===== src/rtl/clk_div_pkg.sv =====
// -----------------------------------------------------------------------------
// clk_div_pkg
//   Shared definitions for the programmable clock divider.
//   - clk_div_state_e : controller state (STOP, RUN, PEND, DRAIN)
//   - MIN_DIV         : smallest legal division ratio
//   - HALF_W          : working width of half_hi(); ratio fields up to 16 bits
//   - half_hi(n)      : number of clk cycles the posedge-phase output is high
//                       in an n-cycle period, (n+1)/2
//   Optional feature macro used by the importing files: CLKDIV_GATE_EN.
// -----------------------------------------------------------------------------
package clk_div_pkg;

  typedef enum logic [1:0] {
    STOP  = 2'd0,
    RUN   = 2'd1,
    PEND  = 2'd2,
    DRAIN = 2'd3
  } clk_div_state_e;

  localparam int MIN_DIV = 2;
  localparam int HALF_W  = 16;

  function automatic logic [HALF_W:0] half_hi(input logic [HALF_W-1:0] n);
    return ({1'b0, n} + {{HALF_W{1'b0}}, 1'b1}) >> 1;
  endfunction

endpackage


===== src/rtl/clk_div_core.sv =====
// -----------------------------------------------------------------------------
// clk_div_core
//   Period counter and waveform generator for the clock divider.
//   The posedge register clk_p is high for the first (N+1)/2 cycles of a
//   period; clk_n is clk_p retimed on the falling edge.  Even ratios use clk_p
//   directly, odd ratios use clk_p & clk_n, which trims half a cycle off the
//   high phase and gives 50% duty.
//   Ports:
//     clk, rst_n  : source clock, asynchronous active-low reset
//     run         : 1 = count / generate in the coming cycle, 0 = hold idle
//     load        : a new ratio is applied at this edge (period restarts)
//     div         : ratio in force (cur_div of the controller)
//     new_div     : ratio being loaded, used when load is high
//     boundary    : high during the last cycle of a period
//     div_clk     : divided clock
//   DIV_W must not exceed clk_div_pkg::HALF_W.
// -----------------------------------------------------------------------------
module clk_div_core import clk_div_pkg::*; #(
  parameter int DIV_W = 4
) (
  input  logic             clk,
  input  logic             rst_n,
  input  logic             run,
  input  logic             load,
  input  logic [DIV_W-1:0] div,
  input  logic [DIV_W-1:0] new_div,
  output logic             boundary,
  output logic             div_clk
);

  localparam int CW = HALF_W + 1;

  logic [DIV_W-1:0] cnt_q, cnt_d, nxt_div;
  logic             running_q;
  logic             clk_p_q, clk_p_d;
  logic             clk_n_q;

  // running_q distinguishes "idle with cnt at 0" from "active at cnt 0", so
  // the first edge after reset or after a restart opens a fresh period.
  assign boundary = running_q && (cnt_q == div - DIV_W'(1));

  always_comb begin
    nxt_div = load ? new_div : div;
    cnt_d   = cnt_q + DIV_W'(1);
    if (!running_q || boundary || load) begin
      cnt_d = '0;
    end
    // clk_p follows the count it is about to hold, so it rises on the same
    // edge that starts a period.
    clk_p_d = (CW'(cnt_d) < half_hi(HALF_W'(nxt_div)));
    if (!run) begin
      cnt_d   = '0;
      clk_p_d = 1'b0;
    end
  end

  always_ff @(posedge clk or negedge rst_n) begin
    if (!rst_n) begin
      cnt_q     <= '0;
      running_q <= 1'b0;
      clk_p_q   <= 1'b0;
    end else begin
      cnt_q     <= cnt_d;
      running_q <= run;
      clk_p_q   <= clk_p_d;
    end
  end

  always_ff @(negedge clk or negedge rst_n) begin
    if (!rst_n) begin
      clk_n_q <= 1'b0;
    end else begin
      clk_n_q <= clk_p_q;
    end
  end

  // Ratio changes only at a period start, when both clk_p and clk_n are low,
  // so switching the mux there cannot produce a glitch.
  assign div_clk = div[0] ? (clk_p_q & clk_n_q) : clk_p_q;

endmodule


===== src/rtl/clk_div_ctrl.sv =====
// -----------------------------------------------------------------------------
// clk_div_ctrl
//   Run-time programmable integer clock divider with glitch-free ratio
//   switching.  Holds the controller FSM, the config handshake and the active
//   ratio; the counter and waveform live in clk_div_core.
//   Parameters: DIV_W (ratio width, legal N = 2 .. 2**DIV_W-1, DIV_W <= 16),
//               DEF_DIV (ratio after reset).
//   Ports:
//     clk, rst_n   : source clock, asynchronous active-low reset
//     cfg_req      : ratio change request
//     cfg_div      : requested ratio
//     cfg_ack      : one-cycle completion pulse
//     cfg_err      : with cfg_ack, 1 = request rejected (ratio < 2)
//     cur_div      : active ratio
//     period_tick  : high in the last clk cycle of every period
//     div_clk      : divided clock
//     en           : run enable, only when CLKDIV_GATE_EN is defined
//   Macro CLKDIV_GATE_EN adds the en port and the STOP/DRAIN gating; without
//   it the divider runs from reset and STOP/DRAIN are never entered.
//
//   Handshake: the requester raises cfg_req with cfg_div and holds both
//   stable until it sees cfg_ack; it then drops cfg_req.  The controller
//   accepts cfg_req only in a cycle where cfg_ack is low, answers every
//   accepted request with exactly one cfg_ack pulse (cfg_err alongside) and
//   never acknowledges a request that was cut off by reset.
// -----------------------------------------------------------------------------
module clk_div_ctrl import clk_div_pkg::*; #(
  parameter int DIV_W   = 4,
  parameter int DEF_DIV = 5
) (
  input  logic             clk,
  input  logic             rst_n,
  input  logic             cfg_req,
  input  logic [DIV_W-1:0] cfg_div,
  output logic             cfg_ack,
  output logic             cfg_err,
  output logic [DIV_W-1:0] cur_div,
  output logic             period_tick,
  output logic             div_clk
`ifdef CLKDIV_GATE_EN
  ,
  input  logic             en
`endif
);

  clk_div_state_e   state_q, state_d;
  logic [DIV_W-1:0] cur_div_q;
  logic             ack_q, err_q;
  logic             ack_d, err_d;
  logic             load, run, boundary;
  logic             accept, legal, en_i;

`ifdef CLKDIV_GATE_EN
  localparam clk_div_state_e RST_STATE = STOP;
  assign en_i = en;
`else
  localparam clk_div_state_e RST_STATE = RUN;
  assign en_i = 1'b1;
`endif

  assign accept = cfg_req && !ack_q;
  assign legal  = (cfg_div >= DIV_W'(MIN_DIV));

  always_comb begin
    state_d = state_q;
    ack_d   = 1'b0;
    err_d   = 1'b0;
    load    = 1'b0;
    case (state_q)
      RUN: begin
        if (accept && !legal) begin
          ack_d = 1'b1;
          err_d = 1'b1;
        end else if (accept && boundary) begin
          // Request lands on the last cycle of a period: apply right away.
          load  = 1'b1;
          ack_d = 1'b1;
        end else if (accept) begin
          state_d = PEND;
        end else if (!en_i) begin
          state_d = boundary ? STOP : DRAIN;
        end
      end
      PEND: begin
        // en is not looked at here: the pending request completes first.
        if (boundary) begin
          load    = 1'b1;
          ack_d   = 1'b1;
          state_d = RUN;
        end
      end
      DRAIN: begin
        if (en_i) begin
          state_d = RUN;
        end else if (boundary) begin
          state_d = STOP;
        end
      end
      STOP: begin
        if (accept) begin
          ack_d = 1'b1;
          if (legal) begin
            load = 1'b1;
          end else begin
            err_d = 1'b1;
          end
        end
        if (en_i) begin
          state_d = RUN;
        end
      end
      default: state_d = RST_STATE;
    endcase
  end

  // The core looks at the state being entered, so the edge that moves into
  // STOP already parks the counter instead of opening another period.
  assign run = (state_d != STOP);

  always_ff @(posedge clk or negedge rst_n) begin
    if (!rst_n) begin
      state_q   <= RST_STATE;
      cur_div_q <= DIV_W'(DEF_DIV);
      ack_q     <= 1'b0;
      err_q     <= 1'b0;
    end else begin
      state_q <= state_d;
      ack_q   <= ack_d;
      err_q   <= err_d;
      if (load) begin
        cur_div_q <= cfg_div;
      end
    end
  end

  clk_div_core #(
    .DIV_W (DIV_W)
  ) u_core (
    .clk      (clk),
    .rst_n    (rst_n),
    .run      (run),
    .load     (load),
    .div      (cur_div_q),
    .new_div  (cfg_div),
    .boundary (boundary),
    .div_clk  (div_clk)
  );

  assign cfg_ack     = ack_q;
  assign cfg_err     = err_q;
  assign cur_div     = cur_div_q;
  assign period_tick = boundary;

  // cfg_div must not move while a request is outstanding.
  cfg_div_stable_a: assert property (
    @(posedge clk) disable iff (!rst_n)
    (cfg_req && $past(cfg_req) && !$past(cfg_ack)) |-> (cfg_div == $past(cfg_div))
  );

endmodule


===== config.mk =====
export PLATFORM = ihp-sg13g2
export DESIGN_NAME = clk_div_ctrl
export DESIGN_NICKNAME = d
export VERILOG_FILES = /design/src/rtl/clk_div_pkg.sv /design/src/rtl/clk_div_core.sv /design/src/rtl/clk_div_ctrl.sv
export SDC_FILE = /design/constraint.sdc
export NUM_CORES = 1
export LEC_CHECK = 0
export BUFFER_PORTS_ARGS = -buffer_cell sg13g2_buf_2
export CAP_MARGIN = 25
export CELL_PAD_IN_SITES_DETAIL_PLACEMENT = 0
export CELL_PAD_IN_SITES_GLOBAL_PLACEMENT = 1
export CORE_AREA = 24 24 87 90
export DETAILED_ROUTE_END_ITERATION = 12
export DIE_AREA = 0 0 111 114
export GPL_TIMING_DRIVEN = 0
export HOLD_SLACK_MARGIN = 0.06
export PLACE_DENSITY = 0.83
export SLEW_MARGIN = 25
export SYNTH_ARGS = -nofsm -noshare
export SYNTH_HDL_FRONTEND = slang
export SYNTH_SLANG_ARGS = --single-unit

===== constraint.sdc =====
create_clock -name clk -period 2.4 [get_ports clk]
set_input_delay 0.12 -clock clk [delete_from_list [all_inputs] [get_ports clk]]
set_output_delay 0.12 -clock clk [all_outputs]
set_load 0.02 [all_outputs]

== Yosys cells after proc, flatten, opt, wreduce, memory -nomap -nowiden ==
Index checks and enable logic that the tools add are counted.

* $add $sub $neg: 3
* Order comparisons: 2
* Equal/unequal tests: 4
* Mux-type cells: 23
* Bitwise logic cells: 1
* Reductions and logical operators: 12

{| class="wikitable"
|+ Operators with widths
! cell !! count
|-
| $lt A4 B16 Y1 || 1
|-
| $mux W1 || 12
|-
| $mux W4 || 3
|-
| $mux W2 || 4
|-
| $pmux W1 S3 || 2
|-
| $pmux W2 S3 || 1
|-
| $add A4 B1 Y5 const B || 1
|-
| $add A4 B1 Y4 const B || 1
|-
| $eq A2 B2 Y1 const B || 2
|-
| $eq A4 B4 Y1 || 1
|-
| $ge A4 B2 Y1 const B || 1
|-
| $logic_and A1 B1 Y1 || 4
|-
| $sub A4 B1 Y4 const B || 1
|-
| $logic_not A1 Y1 || 3
|-
| $eq A2 B1 Y1 const B || 1
|-
| $logic_not A2 Y1 || 1
|-
| $logic_or A1 B1 Y1 || 2
|-
| $pmux W1 S2 || 1
|-
| $reduce_bool A2 Y1 || 1
|-
| $reduce_or A2 Y1 || 1
|-
| $and A1 B1 Y1 || 1
|}

* Register bits after elaboration: 15
* Input bits: 7
* Output and inout port bits: 8
* Logic and storage cells: 53

== Depth between registers and ports, before layout ==
Gate-level depths: netlist of run 1.

* Depth in word-level cells: 11
* Depth in mapped cells: 9

== Cells and area by module ==
From an unflattened synthesis of run 1, not the netlist that was laid out.

* Cells, all modules: 113
* Area, all modules: 1,743.5 µm²

{| class="wikitable"
|+ Modules (own cells, without submodules)
! module !! times used !! cells each !! area an instance (µm²)
|-
| clk_div_core || 1 || 80 || 1,094.0
|-
| clk_div_ctrl || 1 || 33 || 649.5
|}

==> results of run 1 <==
-- worst reg2reg max path, stage by stage, from the launching register on --
cell and delay (ns):
dfrbpq_1 0.20, buf_8 0.08, buf_1 0.14, and2_2 0.17, nand3b_1 0.11, a221oi_1 0.34
a21oi_2 0.23, nor2b_1 0.13, a21oi_2 0.08, a22oi_1 0.09, nor3_2 0.10
-- through the flow --
| step | hold slack (ns) | setup WS (ns) |
|---|---|---|
| after floorplan | 0.2013 | 0.7579 |
| after global placement | 0.2751 | 0.7061 |
| after detailed placement | 0.2812 | 0.6476 |
| after CTS | 0.08597 | 0.4775 |
| after global routing | 0.08139 | 0.4142 |
| final | 0.09519 | 0.4939 |
-- cell families after synthesis --
family / synth area share
simple gates: 0.2509
compound gates: 0.1318
flops: 0.4726
buf+inv: 0.05485
xor+xnor: 0.04668
mux: 0.03851
other cells: 0.004668
-- power groups by stage --
stage                     Combinational [W]    Clock, W  Sequential [W]
after floorplan                    0.000282  0.00000311        0.000503
after global placement             0.000376  0.00000311        0.000500
after detailed placement           0.000401  0.00000311        0.000494
after CTS                          0.000403    0.000103        0.000489
after global routing               0.000445    0.000116        0.000497
final                              0.000401   0.0000985        0.000488
-- worst max-delay path by stage --
| stage | start | endpoint | depth (start not counted) | slack, ns |
|---|---|---|---|---|
| floorplan | u_core.clk_n_q | div_clk | 2 | 0.76 |
| global placement | rst_n | u_core.clk_n_q | 1 | 0.71 |
| detailed placement | rst_n | u_core.clk_n_q | 2 | 0.65 |
| CTS | u_core.clk_n_q | div_clk | 3 | 0.48 |
| global route | u_core.clk_n_q | div_clk | 3 | 0.41 |
| finish | u_core.clk_n_q | div_clk | 3 | 0.49 |
-- layout make-up --
| cell class | count | area [sq um] | share of cell area |
|---|---|---|---|
| multi-input combinational | 67 | 727.6 | 0.4113 |
| sequential | 15 | 734.8 | 0.4154 |
| inverter | 6 | 32.66 | 0.01846 |
| timing repair buffer | 19 | 163.3 | 0.09231 |
| clock buffer | 5 | 45.36 | 0.02564 |
| buffer | 2 | 47.17 | 0.02667 |
| clock inverter | 2 | 10.89 | 0.006154 |
| tie | 1 | 7.258 | 0.004103 |
-- state kept, by name, summed over array words and instances, names as in the netlist --
register,flops
state_q,2
cfg_ack,1
u_core.running_q,1
cfg_err,1
cur_div,4
u_core.cnt_q,4
u_core.clk_p_q,1
u_core.clk_n_q,1
-- metal layers --
layer / part of all wire / global-route usage / vias to the layer above
Metal1: - / - / 380
Metal3: 0.42 / 0.04604 / 10
Metal2: 0.57 / 0.08754 / 310
Metal5: 0 / 0 / -
Metal4: 0.011 / 0 / 0
-- cells in the mapped netlist (4+ instances only) --
library cell | instances | area (sq um)
nand2b_1 | 4 | 36.29
nand2_1 | 5 | 36.29
a221oi_1 | 4 | 58.06
inv_1 | 7 | 38.10
dfrbpq_1 | 15 | 734.8
nor2_1 | 11 | 79.83
o21ai_1 | 5 | 45.36
==> metrics.md, run 1 <==
| Metric | Value |
|---|---|
| # H-tree levels | 2 |
| Commonest non-fill, non-tap cell in the layout | buf_2 |
| Cell Chain, Critical Path | o21ai_1 > inv_1 > buf_2 |
| Relative slew slack | 0.8688 |
| Post-Place Cells | 111 |
| CTS tree | done |
| Wl on Metal2 | 1465 um |
| Unrepaired setup endpoints after global routing | false |
| Vias per inst | 5.983 |
| Sequential area share after synthesis | 0.4726 |
| Mapped Nets | 99 |
| Worst Tran Pin Value | 0.3289 ns |
| Metal4 routed WL | 29 um |
| Leakage Power | 134.5 nW |
| Crit. End Element | output pin |
| Final slew viol count | 0 |
| Synth warn | 1 |
| Worst Hold Class | in2reg |
| Largest fanout on the critical path | 1 |
| Wirelength per Cell | 21.92 um |
| CP startpoint kind | flip-flop |
| Tap cells | 0 |
| PD cells | 558.1 mW/mm^2 |
| Die area | 0.01265 sq mm |
| Sequential share of power | 0.495 |
| Antenna violations before repair | 0 |
| Post-CTS Setup Inserts | 0 |
| Post-CTS Resized | 0 |
| Syn Std Cell Area | 0.001555 sq mm |
| Core footprint | 0.003803 sq mm |
| DRT Pass-1 Iters | 4 |
| RR Startpoint | u_core.cnt_q[0] |
| Latest clock arrival within the worst-skew pair | 0.20 ns |
| Final Skew | 0.02506 ns |
| # fillers | 231 |
| # IOs | 15 |
| Design Power | 0.0009874 W |
| Share of cells above drive strength 1 | 0.2564 |
| Largest net degree at the start of global routing | 9 |
| Crit path DAT | 1.79 ns |
| Root buf cell | buf_2 |
| Clk sinks | 15 |
| Fin Setup TNS | 0 ns |
| Syn-to-layout area delta | 13.77% |
| Buffers on Ports | 14 |
| Metal3 routed WL | 1070 um |
| Post-CTS Hold Fix Bufs | 0 |
| Sw frac | 0.3038 |
| CP max stage delay | 0.16 ns |
| Hold EP | cur_div[0] |
| Switching pwr | 0.0002999 W |
| Synth Register Bits | 15 |
| Top delay family on crit path | flip-flops |
| Max VDD drop | 0.002768 V |
| Area of placed instances | 0.001718 sq mm |
| Distinct cells, synth | 28 |
| WS Path Type | reg2out |
| Initial DRC count | 48 |
| Die height | 114 um |
| Starting Density | 0.4089 |
| Status | complete, no violations |
| CP max-delay cell | dfrbpq_1 |
| Final Cell Area | 0.001769 sq mm |
| Reg2Reg Setup Slack | 0.62 ns |
| Internal | 0.0006873 W |
| Die Width | 111 um |
| Antenna Cells | 0 |
| HP Start | cfg_div[0] |
| Global Route Usage Sum | 0.03196 |
| Syn Inst Count | 92 |
| Non-filler cells, final | 117 |
| Final WL | 2565 um |
| Setup-failing EPs final | 0 |
| Final core utilization | 0.4652 |
| First-pass GRT wire length | 4305 um |
| Post-route DRC violation count | 0 |
| Max-fanout violation count | 0 |
| Buffers plus inverters on the worst setup path | 2 |
| Post-DP HPWL | 2105 um |
| Commonest non-fill, non-tap cells in the layout | 19 x buf_2, 15 x dfrbpq_1, 11 x nor2_1, 8 x inv_1 |
| Syn Area/Cell | 16.90 sq um |
| Routed vias | 700 |
| Most common flop cell mapped by yosys | dfrbpq_1 |
| Clock slew at the register clock pins of the worst setup and hold paths | 0.04 ns |
| DRT antenna net count | 0 |
| Comb pwr share | 0.406 |
| Final Hold Viols | 0 |
| R2R Path End | u_core.clk_p_q |
| Row Count | 16 |
| Vias in the first global route | 725 |
| Cts bufs inserted | 5 |
| Clock Power Share | 0.100 |
| Total of max-cap violations | 0 |
| GR Overflow Total | 0 |
| CTS max path bufs | 2 |
| GPL Wtd Cong | 0.4610 |
| R2R depth | 10 |
| WHS Path Cells | 2 |
| CP required | 2.28 ns |
| Layout net count | 125 |
No activity file was read; power rests on OpenSTA's default activity.
==> run 2, diff against run 1 <==
--- a/config.mk
+++ b/config.mk
@@ -5,6 +5,7 @@
 export SDC_FILE = /design/constraint.sdc
 export NUM_CORES = 1
 export LEC_CHECK = 0
+export ABC_AREA = 1
 export BUFFER_PORTS_ARGS = -buffer_cell sg13g2_buf_2
 export CAP_MARGIN = 25
 export CELL_PAD_IN_SITES_DETAIL_PLACEMENT = 0
@@ -14,7 +15,7 @@
 export DIE_AREA = 0 0 111 114
 export GPL_TIMING_DRIVEN = 0
 export HOLD_SLACK_MARGIN = 0.06
-export PLACE_DENSITY = 0.83
+export PLACE_DENSITY = 0.82
 export SLEW_MARGIN = 25
 export SYNTH_ARGS = -nofsm -noshare
 export SYNTH_HDL_FRONTEND = slang
==> constraint.sdc (replaced) <==
create_clock -name clk -period 1.78 [get_ports clk]
set_input_delay 0.089 -clock clk [delete_from_list [all_inputs] [get_ports clk]]
set_output_delay 0.089 -clock clk [all_outputs]
set_load 0.02 [all_outputs]
==> run 2 against run 1 <==
Effect of this change:
- register-to-register slack worse by 0.27 ns
- wire length is 0.43% higher
- final cell count is 7.7% higher
- worst setup slack worse by 0.29 ns
- total power is 26% higher
- sequential power is 34% higher
- synthesized cell count is 12% higher
- via count is 3.6% lower
- non-clock buffer count is 5 lower
- critical endpoint unchanged
- largest cell class unchanged
==> metrics.md, run 2 <==
| Metric | Value |
|---|---|
| Status | complete, no violations |
| PD cells | 733.1 mW/mm^2 |
| Register area | 734.8 sq um |
| Post-Place Cells | 119 |
| Sequential area share after synthesis | 0.4891 |
| Core footprint | 0.003803 sq mm |
| Syn Area/Cell | 14.59 sq um |
| Final Hold Viols | 0 |
| Area of the multi-input gates | 658.6 sq um |
| Synth Register Bits | 15 |
| Crit. End Element | output pin |
| CP startpoint kind | flip-flop |
| Sw frac | 0.3183 |
| Crit path DAT | 1.49 ns |
| Routed vias | 675 |
| Relative slew slack | 0.9000 |
| Largest fanout on the critical path | 1 |
| Yosys top cell by area | dfrbpq_1 |
| Die height | 114 um |
| Post-CTS Resized | 0 |
| WS Path Type | reg2out |
| Most frequent cell after synthesis | nand2_1 |
| Wirelength per Cell | 20.44 um |
| Fin Setup TNS | 0 ns |
| Syn-to-layout area delta | 13.29% |
| Die Width | 111 um |
| # IOs | 15 |
| Latest clock arrival within the worst-skew pair | 0.22 ns |
| Worst Tran Pin Value | 0.2507 ns |
| Tap cells | 0 |
| Metal3 routed WL | 1028 um |
| Buffers on Ports | 14 |
| Worst Hold Class | in2reg |
| Clk sinks | 15 |
| Share of cells above drive strength 1 | 0.3095 |
| Switching pwr | 0.0003971 W |
| DRT antenna net count | 0 |
| Max-fanout violation count | 0 |
| CTS tree | done |
| Setup-failing EPs final | 0 |
| Metal4 routed WL | 51 um |
| Cts bufs inserted | 5 |
| Post-CTS Setup Inserts | 0 |
| Yosys top cell area share | 0.4891 |
| Synth warn | 1 |
| Antenna Cells | 0 |
| Global Route Usage Sum | 0.03172 |
| Distinct cells, synth | 21 |
| Leakage Power | 136.6 nW |
| First-pass GRT wire length | 4161 um |
| Post-DP HPWL | 2028 um |
| Commonest non-fill, non-tap cells in the layout | 21 x nand2_1, 19 x buf_2, 15 x inv_1, 15 x dfrbpq_1, 10 x nor2_1 |
| Vias per inst | 5.357 |
| Root buf cell | buf_2 |
| Initial DRC count | 37 |
| Row Count | 16 |
| Post-CTS Hold Fix Bufs | 0 |
| GR Overflow Total | 0 |
| Max VDD drop | 0.004582 V |
| Final WL | 2576 um |
| Non-filler cells, final | 126 |
| Unrepaired setup endpoints after global routing | false |
| Mapped Nets | 110 |
| Internal | 0.0008504 W |
| Clock Power Share | 0.121 |
| # fillers | 250 |
| Clock slew at the register clock pins of the worst setup and hold paths | 0.06 ns |
| Sequential share of power | 0.526 |
| Cell Chain, Critical Path | nor2_1 > nor2b_1 > buf_2 |
| Final slew viol count | 0 |
| Largest net degree at the start of global routing | 9 |
| Post-route DRC violation count | 0 |
| Syn Std Cell Area | 0.001502 sq mm |
| CTS max path bufs | 2 |
| Total of max-cap violations | 0 |
| GPL Wtd Cong | 0.4771 |
| Syn Inst Count | 103 |
| Synth top cells by count | 21 x nand2_1, 15 x dfrbpq_1, 14 x inv_1, 10 x nor2_1, 8 x nand2_2 |
| Die area | 0.01265 sq mm |
| Antenna violations before repair | 0 |
| Commonest non-fill, non-tap cell in the layout | nand2_1 |
| Starting Density | 0.3950 |
| Final Skew | 0.03501 ns |
| CP required | 1.69 ns |
| Area contributors post-synth | dfrbpq_1 49%, nand2_1 10%, nand2_2 5.8% |
| Most common flop cell mapped by yosys | dfrbpq_1 |
| DRT Pass-1 Iters | 4 |
| # H-tree levels | 2 |
| Vias in the first global route | 676 |
| CP max stage delay | 0.18 ns |
| Wl on Metal2 | 1494 um |
| CP max-delay cell | dfrbpq_1 |
| Comb pwr share | 0.354 |
| Layout net count | 133 |
## run 2: cell count changes in the layout (fill, tap and decap cells not counted), sizes merged, moves of 3 or more
cell / delta
nand2: +24
nand3b: -3
a21oi: -3
nand3: +5
a221oi: -4
mux2: -3
or3: -3
inv: +10
and2: -3
a22oi: -3
buf: -4
## run 2: logic make-up after synthesis
group	Yosys count	share of synthesized area
AND/OR/NAND/NOR	59	0.3478
buffers and inverters	17	0.06763
XOR/XNOR	5	0.04831
flip-flops	15	0.4891
other	1	0.004831
AO/OA/AOI/OAI	6	0.04227
## run 2: through the flow
stage | hold WS (ns) | power (W) | utilization | instance area, sq um | setup WS [ns]
global placement | 0.3013 | 0.001098 | 0.4284 | 1629 | 0.3811
detailed placement | 0.3041 | 0.001114 | 0.4323 | 1644 | 0.3162
floorplan | 0.1860 | 0.0009862 | - | 1502 | 0.4637
global route | 0.09353 | 0.001339 | 0.4475 | 1702 | 0.1441
CTS | 0.1059 | 0.001260 | 0.4475 | 1702 | 0.1963
finish | 0.1083 | 0.001248 | 0.4475 | 1702 | 0.2003
## run 2: area by class of cell
cell class,instances,share of cell area
Timing Repair Buffer,16,0.08316
Clock buffer,6,0.03092
Sequential cell,15,0.4318
Multi-Input combinational cell,70,0.3870
Inverter,16,0.05650
Clock inverter,2,0.006397
Tie cell,1,0.004264
## run 2: final timing paths
check,to,slack (ns),from,depth (start not counted)
setup reg to reg,u_core.clk_p_q,0.35,cur_div[1],12
hold reg to reg,u_core.cnt_q[0],0.36,u_core.cnt_q[0],1
min in group asynchronous,state_q[1],0.28,rst_n,2
setup / recovery,div_clk,0.20,u_core.clk_n_q,3
hold / removal,cur_div[0],0.11,cfg_div[0],4
max in group asynchronous,u_core.clk_n_q,0.55,rst_n,2
## run 2: per-layer routing
metal   share of wire  vias up  global-route usage
Metal3           0.40       12             0.04263
Metal1              -      368                   -
Metal2           0.58      293             0.09063
Metal5        0.00078        -                   0
Metal4          0.020        2           0.0003857
## run 2: power groups by stage
stage,clock network [W],logic (W),registers [W]
global route,0.000176,0.000500,0.000664
finish,0.000151,0.000441,0.000656
global placement,0.00000419,0.000436,0.000658
detailed placement,0.00000419,0.000446,0.000663
floorplan,0.00000419,0.000318,0.000664
CTS,0.000154,0.000449,0.000657
## run 2: critical path, delay by kind of cell, from the launching register on
kind / cells / cell delay, ns
flops: 1 / 0.18
buf+inv: 1 / 0.11
simple gates: 2 / 0.10
==> run 3, diff against run 2 <==
--- a/config.mk
+++ b/config.mk
@@ -6,7 +6,7 @@
 export NUM_CORES = 1
 export LEC_CHECK = 0
 export ABC_AREA = 1
-export BUFFER_PORTS_ARGS = -buffer_cell sg13g2_buf_2
+export BUFFER_PORTS_ARGS = -buffer_cell sg13g2_buf_4
 export CAP_MARGIN = 25
 export CELL_PAD_IN_SITES_DETAIL_PLACEMENT = 0
 export CELL_PAD_IN_SITES_GLOBAL_PLACEMENT = 1
@@ -15,8 +15,9 @@
 export DIE_AREA = 0 0 111 114
 export GPL_TIMING_DRIVEN = 0
 export HOLD_SLACK_MARGIN = 0.06
-export PLACE_DENSITY = 0.82
+export PLACE_DENSITY = 0.72
 export SLEW_MARGIN = 25
 export SYNTH_ARGS = -nofsm -noshare
 export SYNTH_HDL_FRONTEND = slang
 export SYNTH_SLANG_ARGS = --single-unit
+export TNS_END_PERCENT = 10
==> run 3 against run 2 <==
Effect of this change:
- highest routed layer is now Metal4
- sequential share of layout area down 1.9 points
- non-clock buffer count unchanged
- first-iteration DRC count unchanged
- register-to-register slack better by 0.03 ns
- largest power group unchanged
- critical endpoint unchanged
- via count down 3.9%
==> metrics.md, run 3 (same netlist as run 2, synthesis figures left out) <==
| Metric | Value |
|---|---|
| Post-route DRC violation count | 0 |
| Syn-to-layout area delta | 18.36% |
| R2R depth | 11 |
| Commonest non-fill, non-tap cells in the layout | 21 x nand2_1, 15 x inv_1, 15 x dfrbpq_1, 14 x buf_4, 10 x nor2_1 |
| Layout net count | 133 |
| # fillers | 260 |
| Vias per inst | 5.151 |
| Die Width | 111 um |
| HP Start | cfg_div[1] |
| Worst Tran Pin Value | 0.2212 ns |
| Initial DRC count | 37 |
| Global Route Usage Sum | 0.03229 |
| Row Count | 16 |
| CP startpoint kind | flip-flop |
| Wirelength per Cell | 20.29 um |
| Post-CTS Resized | 0 |
| GR Overflow Total | 0 |
| PD cells | 716.5 mW/mm^2 |
| CTS max path bufs | 2 |
| Commonest non-fill, non-tap cell in the layout | nand2_1 |
| Max-fanout violation count | 0 |
| Metal3 routed WL | 1155 um |
| Setup-failing EPs final | 0 |
| Worst Hold Class | in2reg |
| Final Skew | 0.03014 ns |
| Leakage Power | 129.8 nW |
| # IOs | 15 |
| Total of max-cap violations | 0 |
| Core footprint | 0.003803 sq mm |
| First-pass GRT wire length | 4060 um |
| # H-tree levels | 2 |
| Post-CTS Setup Inserts | 0 |
| Wl on Metal2 | 1382 um |
| Largest fanout on the critical path | 1 |
| Tap cells | 0 |
| WS Path Type | reg2out |
| Relative slew slack | 0.9118 |
| Largest net degree at the start of global routing | 9 |
| Antenna violations before repair | 0 |
| Post-CTS Hold Fix Bufs | 0 |
| CP required | 1.69 ns |
| Starting Density | 0.3950 |
| DRT Pass-1 Iters | 4 |
| Register area | 734.8 sq um |
| Fin Setup TNS | 0 ns |
| Area of the multi-input gates | 658.6 sq um |
| Routed vias | 649 |
| Crit. End Element | output pin |
| Antenna Cells | 0 |
| CP startpoint | u_core.clk_n_q |
| Clk sinks | 15 |
| Final core utilization | 0.4676 |
| Buffers on Ports | 14 |
| Unrepaired setup endpoints after global routing | false |
| Final WL | 2557 um |
| Vias in the first global route | 692 |
| Max VDD drop | 0.007399 V |
| Latest clock arrival within the worst-skew pair | 0.22 ns |
| Die area | 0.01265 sq mm |
| Share of cells above drive strength 1 | 0.3095 |
| Status | complete, no violations |
| Cts bufs inserted | 5 |
| CTS tree | done |
| RR Startpoint | cur_div[0] |
| GPL Wtd Cong | 0.4863 |
| WHS Path Cells | 3 |
| Crit path DAT | 1.48 ns |
| Highest routed layer | Metal4 |
| Clock slew at the register clock pins of the worst setup and hold paths | 0.05 ns |
| DRT antenna net count | 0 |
| Final Hold Viols | 0 |
| Post-DP HPWL | 2065 um |
| Final slew viol count | 0 |
| Die height | 114 um |
| Metal4 routed WL | 19 um |
| Root buf cell | buf_2 |
run 3: changes by cell type in the layout (fill, tap and decap cells not counted):
cell	previous run	this run
buf_4	0	14
buf_2	19	5
run 3: final timing paths:
kind                                  end  slack, ns
max                               div_clk       0.21
min                            cur_div[1]        0.1
max reg2reg                u_core.clk_p_q       0.38
min reg2reg                       cfg_err       0.36
max in group asynchronous  u_core.clk_n_q       0.57
min in group asynchronous      cur_div[3]       0.30
run 3: routing by layer:
layer | vias to the layer above | global-route usage
Metal3 | 6 | 0.05087
Metal4 | 0 | 0
Metal1 | 367 | -
Metal5 | - | 0
Metal2 | 276 | 0.08253
run 3: final cells by class:
| type | count | share of cell area |
|---|---|---|
| clock buffers | 6 | 0.02959 |
| multi-input cells | 70 | 0.3704 |
| repair buffers | 16 | 0.1224 |
| inverters | 16 | 0.05408 |
| tie cells | 1 | 0.004082 |
| clock inverters | 2 | 0.006122 |
| flip-flops and latches | 15 | 0.4133 |
run 3: worst max-delay path, stage by stage (launching register included):
cell	delay [ns]
dfrbpq_1	0.17
nor2_1	0.03
nor2b_1	0.06
buf_4	0.11
run 3: per-stage QoR:
| stage | instances | instance area (sq um) | setup slack, ns | hold WS (ns) | power, W |
|---|---|---|---|---|---|
| after global placement | 117 | 1706 | 0.3636 | 0.3025 | 0.001135 |
| after detailed placement | 119 | 1720 | 0.3277 | 0.3055 | 0.001145 |
| after floorplan | 103 | 1502 | 0.4637 | 0.1860 | 0.0009862 |
| after global routing | 126 | 1778 | 0.1471 | 0.08332 | 0.001370 |
| final | 126 | 1778 | 0.2094 | 0.09903 | 0.001274 |
| after CTS | 126 | 1778 | 0.1907 | 0.09309 | 0.001292 |
run 3: power breakdown:
part,internal (W),total [W],switching (W)
clock network,0.0000652,0.000149,0.0000840
logic,0.000221,0.000469,0.000247
registers,0.000593,0.000656,0.0000629
total,0.000880,0.00127,0.000394
